--- src/rtl/data_ram_arbiter_pkg.sv ---
`default_nettype none
// ============================================================================
// data_ram_arbiter_pkg : owner encodings and shared control constants
// Rev 1.0
// ============================================================================
package data_ram_arbiter_pkg;

    typedef enum logic [0:0] {
        S_M0 = 1'b0,
        S_M1 = 1'b1
    } owner_t;

    localparam logic RST_ENABLE   = 1'b1;
    localparam logic CHIP_ENABLE  = 1'b1;
    localparam logic WRITE_ENABLE = 1'b1;

endpackage
`default_nettype wire

--- src/rtl/data_ram_arbiter.sv ---
`default_nettype none
// ============================================================================
// data_ram_arbiter : parks the data RAM on the CPU, lends it to the loader
// Rev 1.0
// ============================================================================
module data_ram_arbiter
    import data_ram_arbiter_pkg::*;
#(
    parameter int ADDR_W = 32,
    parameter int DATA_W = 32,
    parameter int M0_MAX = 4,
    parameter int M1_MAX = 8
) (
    input  logic                clk,
    input  logic                rst,
    input  logic                m0_ce_i,
    input  logic                m0_we_i,
    input  logic [ADDR_W-1:0]   m0_addr_i,
    input  logic [DATA_W/8-1:0] m0_sel_i,
    input  logic [DATA_W-1:0]   m0_data_i,
    output logic [DATA_W-1:0]   m0_data_o,
    output logic                m0_stall_o,
    input  logic                m1_req_i,
    input  logic                m1_we_i,
    input  logic [ADDR_W-1:0]   m1_addr_i,
    input  logic [DATA_W/8-1:0] m1_sel_i,
    input  logic [DATA_W-1:0]   m1_data_i,
    output logic [DATA_W-1:0]   m1_data_o,
    output logic                m1_ack_o,
    output logic                ram_ce_o,
    output logic                ram_we_o,
    output logic [ADDR_W-1:0]   ram_addr_o,
    output logic [DATA_W/8-1:0] ram_sel_o,
    output logic [DATA_W-1:0]   ram_data_o,
    input  logic [DATA_W-1:0]   ram_data_i
);

    localparam int C0_W = $clog2(M0_MAX + 1);
    localparam int C1_W = $clog2(M1_MAX + 1);

    owner_t          owner, owner_nxt;
    logic [C0_W-1:0] m0_run, m0_run_nxt;
    logic [C1_W-1:0] m1_run, m1_run_nxt;

    logic in_rst;
    logic m0_req;
    logic m1_req;

    assign in_rst = (rst == RST_ENABLE);
    assign m0_req = (m0_ce_i == CHIP_ENABLE);
    assign m1_req = (m1_req_i == CHIP_ENABLE);

    always_ff @(posedge clk) begin
        if (in_rst) begin
            owner  <= S_M0;
            m0_run <= '0;
            m1_run <= '0;
        end else begin
            owner  <= owner_nxt;
            m0_run <= m0_run_nxt;
            m1_run <= m1_run_nxt;
        end
    end

    always_comb begin
        owner_nxt  = owner;
        m0_run_nxt = m0_run;
        m1_run_nxt = m1_run;
        case (owner)
            S_M0: begin
                if (m1_req && !m0_req) begin
                    owner_nxt  = S_M1;
                    m0_run_nxt = '0;
                end else if (m1_req && m0_req) begin
                    // The CPU access in the hand-over cycle still completes.
                    if (m0_run == C0_W'(M0_MAX - 1)) begin
                        owner_nxt  = S_M1;
                        m0_run_nxt = '0;
                    end else begin
                        m0_run_nxt = m0_run + C0_W'(1);
                    end
                end else begin
                    m0_run_nxt = '0;
                end
            end
            S_M1: begin
                if (!m1_req) begin
                    owner_nxt  = S_M0;
                    m1_run_nxt = '0;
                end else if (m0_req) begin
                    if (m1_run == C1_W'(M1_MAX - 1)) begin
                        owner_nxt  = S_M0;
                        m1_run_nxt = '0;
                    end else begin
                        m1_run_nxt = m1_run + C1_W'(1);
                    end
                end
            end
            default: begin
                owner_nxt  = S_M0;
                m0_run_nxt = '0;
                m1_run_nxt = '0;
            end
        endcase
    end

    // Datapath: every output is forced to zero while reset is held.
    always_comb begin
        ram_ce_o   = 1'b0;
        ram_we_o   = 1'b0;
        ram_addr_o = '0;
        ram_sel_o  = '0;
        ram_data_o = '0;
        m0_data_o  = '0;
        m1_data_o  = '0;
        m1_ack_o   = 1'b0;
        m0_stall_o = 1'b0;
        if (!in_rst) begin
            if (owner == S_M0) begin
                ram_ce_o = m0_req;
                if (m0_req) begin
                    ram_we_o   = m0_we_i;
                    ram_addr_o = m0_addr_i;
                    ram_sel_o  = m0_sel_i;
                    ram_data_o = m0_data_i;
                    if (m0_we_i != WRITE_ENABLE) begin
                        m0_data_o = ram_data_i;
                    end
                end
            end else begin
                ram_ce_o   = m1_req;
                m1_ack_o   = m1_req;
                m0_stall_o = m0_req;
                if (m1_req) begin
                    ram_we_o   = m1_we_i;
                    ram_addr_o = m1_addr_i;
                    ram_sel_o  = m1_sel_i;
                    ram_data_o = m1_data_i;
                    if (m1_we_i != WRITE_ENABLE) begin
                        m1_data_o = ram_data_i;
                    end
                end
            end
        end
    end

endmodule
`default_nettype wire
--- config.mk ---
export PLATFORM = asap7
export DESIGN_NAME = data_ram_arbiter
export DESIGN_NICKNAME = d
export VERILOG_FILES = /design/src/rtl/data_ram_arbiter_pkg.sv /design/src/rtl/data_ram_arbiter.sv
export SDC_FILE = /design/constraint.sdc
export NUM_CORES = 1
export LEC_CHECK = 0
export BUFFER_PORTS_ARGS = -buffer_cell BUFx2_ASAP7_75t_R
export CAP_MARGIN = 20
export CORE_MARGIN = 1.2
export CORE_UTILIZATION = 33
export CORNER = BC
export DETAILED_ROUTE_END_ITERATION = 8
export GPL_TIMING_DRIVEN = 0
export PLACE_DENSITY = 0.88
export SLEW_MARGIN = 20
export SYNTH_ARGS = -nofsm -noshare
export SYNTH_HDL_FRONTEND = slang
export SYNTH_SLANG_ARGS = --single-unit
--- constraint.sdc ---
# times in ps, capacitances in fF
create_clock -name clk -period 245 [get_ports clk]
set_input_delay 24.5 -clock clk [delete_from_list [all_inputs] [get_ports clk]]
set_output_delay 24.5 -clock clk [all_outputs]
set_load 2 [all_outputs]
==> results of run 1 <==
[metal layers]
layer	track usage (%)	share of wire [%]	vias up
M3	23.64	40	520
M1	-	-	1521
M4	10.55	21	157
M6	0.2116	0.14	0
M2	22.86	27	1924
M5	8.206	11	2
M7	0	0	-
[final timing paths]
| check | startpoint | to |
|---|---|---|
| worst max-delay path | owner$_SDFF_PP0_ | m0_data_o[22] |
| worst min-delay path | rst | m1_run[2]$_SDFFE_PP0P_ |
| worst max register to register | owner$_SDFF_PP0_ | m1_run[1]$_SDFFE_PP0P_ |
| worst min register to register | m1_run[3]$_SDFFE_PP0P_ | m1_run[3]$_SDFFE_PP0P_ |
[placed cells by master (no fill, tap or decap)]
| master | instances |
|---|---|
| INVx3 | 1 |
| AND2x4 | 1 |
| OA21x2 | 2 |
| AND2x2 | 2 |
| AOI211x1 | 1 |
| AND3x1 | 35 |
| AND3x2 | 29 |
| OR4x1 | 1 |
| XNOR2x1 | 1 |
| NOR2x2 | 1 |
| BUFx3 | 3 |
| NOR3x1 | 1 |
| OA211x2 | 3 |
| BUFx6f | 4 |
| AOI21x1 | 1 |
| AO21x1 | 4 |
| OAI21x1 | 1 |
| AO32x1 | 69 |
| OR2x2 | 2 |
| NOR2x1 | 4 |
| OR3x1 | 1 |
| INVx2 | 1 |
| BUFx2 | 335 |
| DFFHQNx1 | 8 |
| AND3x4 | 1 |
| INVx1 | 6 |
| AND4x1 | 3 |
| BUFx12f | 6 |
[registers in the layout, indices dropped and copies added, names as in the netlist]
register,cells
m0_run,3
m1_run,4
owner,1
[stage by stage]
| step | hold WS (ps) | instances | cell area (um2) | util (%) |
|---|---|---|---|---|
| final | 9.853 | 589 | 48.78 | 68.75 |
| after global routing | 9.703 | 589 | 48.78 | 68.75 |
| after CTS | 9.448 | 589 | 48.78 | 68.75 |
| after detailed placement | 36.69 | 586 | 48.57 | 68.44 |
| after global placement | 35.89 | 586 | 48.57 | 68.44 |
| after floorplan | 19.76 | 215 | 24.23 | - |
[logic make-up after synthesis]
logic type             after synthesis
buffers and inverters               44
XOR/XNOR                             1
AND/OR/NAND/NOR                     81
flip-flops                           8
AO/OA/AOI/OAI                       81
[power groups by stage]
| stage | clock (W) | sequential (W) | combinational [W] |
|---|---|---|---|
| floorplan | 0 | 0.0000530 | 0.0000966 |
| global placement | 0 | 0.0000531 | 0.000201 |
| detailed placement | 0 | 0.0000532 | 0.000204 |
| CTS | 0.0000337 | 0.0000517 | 0.000204 |
| global route | 0.0000356 | 0.0000517 | 0.000211 |
| finish | 0.0000335 | 0.0000517 | 0.000204 |
[area by class of cell]
| class | count | area (um2) |
|---|---|---|
| timing repair buffer | 309 | 22.53 |
| fill | 439 | 22.18 |
| multi-input combinational | 163 | 17.41 |
| buffer | 36 | 4.097 |
| clock buffer | 3 | 0.2187 |
| inverter | 8 | 0.3937 |
| sequential | 8 | 2.333 |
| tap | 62 | 1.808 |
==> qor.yml, run 1 <==
status:
  status: "finished, final reports clean"
global_route:
  first_global_vias: 4104
  grt_max_degree: 11
  grt_usage_pct: 13.18
  grt_overflow: 0
  grt_first_pass_wirelength_um: 2064
detailed_routing:
  route.m4.wl_um: 304
  vias: 4124
  wl_m2_um: 383
  dr.pass1.iters: 4
  wl_per_cell_um: 2.404
  via_per_inst: 7.002
  antenna_left: 0
  wl_um: 1416
  dr_wl_m3_um: 566
  first_iter_violations: 110
  drcViolationCount: 0
pwr:
  pwr-share-seq_pct: 17.8
  pwr-share-clk_pct: 11.6
  p_leak_nw: 31.90
  power.internal_w: 0.0001821
  fin_total_pwr_w: 0.0002896
  switchingPower_w: 0.0001074
  combPwrFrac_pct: 70.6
  power_density_nw_per_um2: 5936
  switching_share_pct: 37.09
  peakVddDrop_uv: 2033
clock_network:
  hold_buffers: 0
  clk_latency_ps: 28
  postCtsSetupBuffers: 0
  clock-root-buffer: "BUFx2"
  tritoncts: "built"
  path_clk_slew_ps: 12
  clk_path_buf_depth: 2
  cts_resized: 0
  cts_buffers: 3
  cts.sinks: 8
  ctsHtreeMaxLevel: 1
worst_setup_path:
  r2r_slack_ps: 105
  worst_ep_required_time_ps: 221
  cp_max_fo: 10
  crit_buf_inv: 4
  startpoint_type: "register"
  crit_path_end_kind: "primary output"
  cp.depth: 6
  cpMaxStageDelayCell: "DFFHQNx1"
  path_common_cell: "BUFx6f"
  r2r_cells: 5
  slowest_delay_ps: 39
  cp_top_family: "buffers and inverters"
  arrival_ps: 185
  crit_type: "register to primary output"
  path_cells: "BUFx6f, AND3x4, BUFx12f, BUFx6f, AND3x2, BUFx2"
floorplanning:
  core_area_um2: 70.96
  die_h_um: 10.97
  rows: 31
  die_x_um: 10.97
  start_util_pct: 34.15
  ioPinCount: 310
  dieArea_um2: 120.3
synthesis:
  syn_area_um2: 24.23
  yosys_warnings: 1
  yosys.cell_types.count: 28
  synth_top_area_share_pct: 33.21
  yosys-top-cells-count: "AO32x1, AND3x1, AND3x2"
  syn_nets: 389
  synth_comb_area_leader: "compound AO/OA/AOI/OAI gates"
  synth_adder_area_share_pct: 0
  ys_seq_area_share_pct: 9.627
  syn-mean-instance-area_um2: 0.1127
  synthSimpleGateAreaFrac_pct: 32.49
  async_reset_ff_share_pct: 0
  synth_seq_cells: 8
  synth_top_area_cell: "AO32x1"
  synthCells: 215
  yosysMostFrequentCell: "AO32x1"
  synth_xor_area_share_pct: 0.7220
  synth.top_cells.by_area: "AO32x1, AND3x1, AND3x2, DFFHQNx1, BUFx2"
  ys_dominant_reg_cell: "DFFHQNx1"
  synth_compound_area_share_pct: 38.63
final_layout:
  drive_above_1_share_pct: 74.19
  num-nets-final: 703
  n_antenna_cell: 0
  syn_to_final_growth_pct: 101.3
placed_design:
  portBuffers: 309
  hpwl_um: 1243
  pre_cts_slack_ps: 66.60
  place_congestion: 0.6296
sta:
  fmax_mhz: 4764
  slew_viol_final: 0
  final_hold_viol_count: 0
  rsz0062_at_grt: "no"
  timing.final.ws_setup_ps: 35.11
  worst_pin_slew_ps: 36.24
  final-setup-viol-count: 0
  slew-limit-headroom_pct: 88.67
  min_period_ps: 209.9
  tns_ps: 0
  skew_ps: 1.187
  period_share_pct: 85.67
job:
  cap_violations: 0
worst_hold_path:
  hold_depth: 2
  hold_class: "input port to register"
(Power assumes the default switching activity.)
==> inputs of run 2 (changes only) <==
- BUFFER_PORTS_ARGS: -buffer_cell BUFx2_ASAP7_75t_R -> not set
- CORE_AREA: not set -> 1.2 1.2 9.6 9.8
- CORE_MARGIN: 1.2 -> not set
- CORE_UTILIZATION: 33 -> not set
- DIE_AREA: not set -> 0 0 10.8 11
- DONT_BUFFER_PORTS: not set -> 1
- PLACE_DENSITY: 0.88 -> 0.51
==> run 2 against run 1 <==
Compared with the run above:
- sequential share of layout area rose by 4.1 points
- combinational power fell by 47%
- critical path depth fell by 1
- clock skew fell by 0.11 ps
- maximum frequency rose by 6.4%
- utilization fell by 31 points
- routed wire length fell by 17%
- final cell count fell by 52%
- critical endpoint is now m0_data_o[24]
- highest routed layer unchanged
==> qor.yml, run 2 (same netlist as run 1, synthesis figures left out) <==
detailed_routing:
  dr.pass1.iters: 4  # unchanged
  antenna_left: 0  # unchanged
  top_layer_used: "M6"
  drcViolationCount: 0  # unchanged
  dr_wl_m3_um: 414  # -27%
  wl_um: 1177  # -17%
  wl_per_cell_um: 4.189  # +74%
  via_per_inst: 10.00  # +43%
  first_iter_violations: 89  # -19%
  wl_m2_um: 299  # -22%
  vias: 2811  # -32%
  route.m4.wl_um: 304  # unchanged
global_route:
  grt_overflow: 0  # unchanged
  first_global_vias: 2660  # -35%
  grt_usage_pct: 10.41  # -2.8 points
  grt_first_pass_wirelength_um: 1557  # -25%
  grt_max_degree: 11  # unchanged
pwr:
  fin_total_pwr_w: 0.0001921  # -34%
  switching_share_pct: 41.75  # +4.7 points
  power_density_nw_per_um2: 7296  # +23%
  power.internal_w: 0.0001119  # -39%
  pwr-share-seq_pct: 26.9  # +9.1 points
  combPwrFrac_pct: 56.3  # -14 points
  p_leak_nw: 16.27  # -49%
  pwr-share-clk_pct: 16.8  # +5.2 points
  peakVddDrop_uv: 1480  # -27%
  switchingPower_w: 0.00008022  # -25%
worst_setup_path:
  crit_path_end_kind: "primary output"
  crit_type: "register to primary output"
  startpoint_type: "register"
  worst_ep_required_time_ps: 221  # about the same
  r2r_slack_ps: 106  # about the same
  cp_max_fo: 10  # unchanged
  arrival_ps: 173  # -13 ps
floorplanning:
  ioPinCount: 310  # unchanged
  die_h_um: 11  # +0.28%
  die_x_um: 10.80  # -1.5%
  start_util_pct: 34.81  # +0.67 points
  core_area_um2: 69.60  # -1.9%
  dieArea_um2: 118.8  # -1.3%
  rows: 31  # unchanged
sta:
  slew-limit-headroom_pct: 89.02  # +0.35 points
  rsz0062_at_grt: "no"
  fmax_mhz: 5069  # +6.4%
  timing.final.ws_setup_ps: 47.73  # +12.62 ps
  skew_ps: 1.076  # -0.1111 ps
  tns_ps: 0  # unchanged
  slew_viol_final: 0  # unchanged
  final-setup-viol-count: 0  # unchanged
  period_share_pct: 80.52  # -5.1 points
  worst_pin_slew_ps: 35.13  # -1.112 ps
  min_period_ps: 197.3  # -12.62 ps
  final_hold_viol_count: 0  # unchanged
final_layout:
  stdcell_area_um2: 26.33  # -46%
  drive_above_1_share_pct: 37.90  # -36 points
  n_antenna_cell: 0  # unchanged
  regArea_um2: 2.333  # unchanged
  largestRegisters: "m1_run: 4 flops, m0_run: 3 flops, owner: 1 flops"
  max_flop_register: "m1_run"
  syn_to_final_growth_pct: 8.664
  nFillCells: 353  # -20%
  num-nets-final: 395  # -44%
  final_common_cell: "AO32x1"
  largest_register_ffs: 4  # unchanged
  multi_input_area_um2: 17.41  # unchanged
  layout_common_cells: "AO32x1, AND3x1, AND3x2, BUFx2, DFFHQNx1"
clock_network:
  cts_resized: 0  # unchanged
  cts_buffers: 3  # unchanged
  cts.sinks: 8  # unchanged
  ctsHtreeMaxLevel: 1  # unchanged
  path_clk_slew_ps: 11  # about the same
  clk_path_buf_depth: 2  # unchanged
  clock-root-buffer: "BUFx2"
  clk_latency_ps: 27  # about the same
  tritoncts: "built"
status:
  status: "finished, final reports clean"
placed_design:
  hpwl_um: 1021  # -18%
  portBuffers: 0  # -100%
  pre_cts_slack_ps: 80.13  # +13.54 ps
  place_congestion: 0.6119  # -2.8%
  dpl_cell_area_um2: 26.04  # -46%
worst_hold_path:
  hold_class: "input port to register"
job:
  cap_violations: 0  # unchanged
run 2: layout make-up:
cell class,instances,area share (%)
clock buffer,3,0.8306
sequential,8,8.859
timing repair buffer,1,0.2769
inverter,8,1.495
buffer,36,15.56
tap,62,6.866
multi-input combinational,163,66.11
run 2: worst max-delay path, stage by stage, from the launching register on:
cell,delay (ps)
DFFHQNx1,38
BUFx6f,18
AND3x4,23
BUFx12f,16
BUFx6f,18
AND3x2,24
run 2: worst paths after layout:
| path | from | end | cells past startpoint |
|---|---|---|---|
| worst max-delay path | owner$_SDFF_PP0_ | m0_data_o[24] | 5 |
| worst min-delay path | rst | m0_run[0]$_SDFFE_PP0N_ | 2 |
| worst max register to register | owner$_SDFF_PP0_ | owner$_SDFF_PP0_ | 5 |
| worst min register to register | m1_run[3]$_SDFFE_PP0P_ | m1_run[3]$_SDFFE_PP0P_ | 1 |
run 2: layer usage:
metal | GRT usage, % | vias up
M1 | - | 906
M2 | 17.33 | 1299
M3 | 16.94 | 443
M4 | 11.39 | 159
M5 | 6.833 | 4
M6 | 0 | 0
M7 | 0 | -
run 2: through the flow:
step	utilization, %	instances	hold WS, ps
after floorplan	-	215	19.76
after global placement	37.41	277	20.84
after detailed placement	37.41	277	20.98
after CTS	37.83	281	3.874
after global routing	37.83	281	3.633
final	37.83	281	4.557
run 2: power by group through the flow:
stage | Clock, W | Combinational, W | Sequential [W]
finish | 0.0000323 | 0.000108 | 0.0000517
global route | 0.0000350 | 0.000112 | 0.0000517
CTS | 0.0000330 | 0.000109 | 0.0000516
detailed placement | 0 | 0.000108 | 0.0000531
global placement | 0 | 0.000108 | 0.0000531
floorplan | 0 | 0.0000966 | 0.0000530
run 2: repair_timing:
| item | 4_1_cts | 5_1_grt |
|---|---|---|
| endpoints found under the hold margin | 2 | 0 |
| setup buffers | 0 | 0 |
| hold buffers | 1 | 0 |
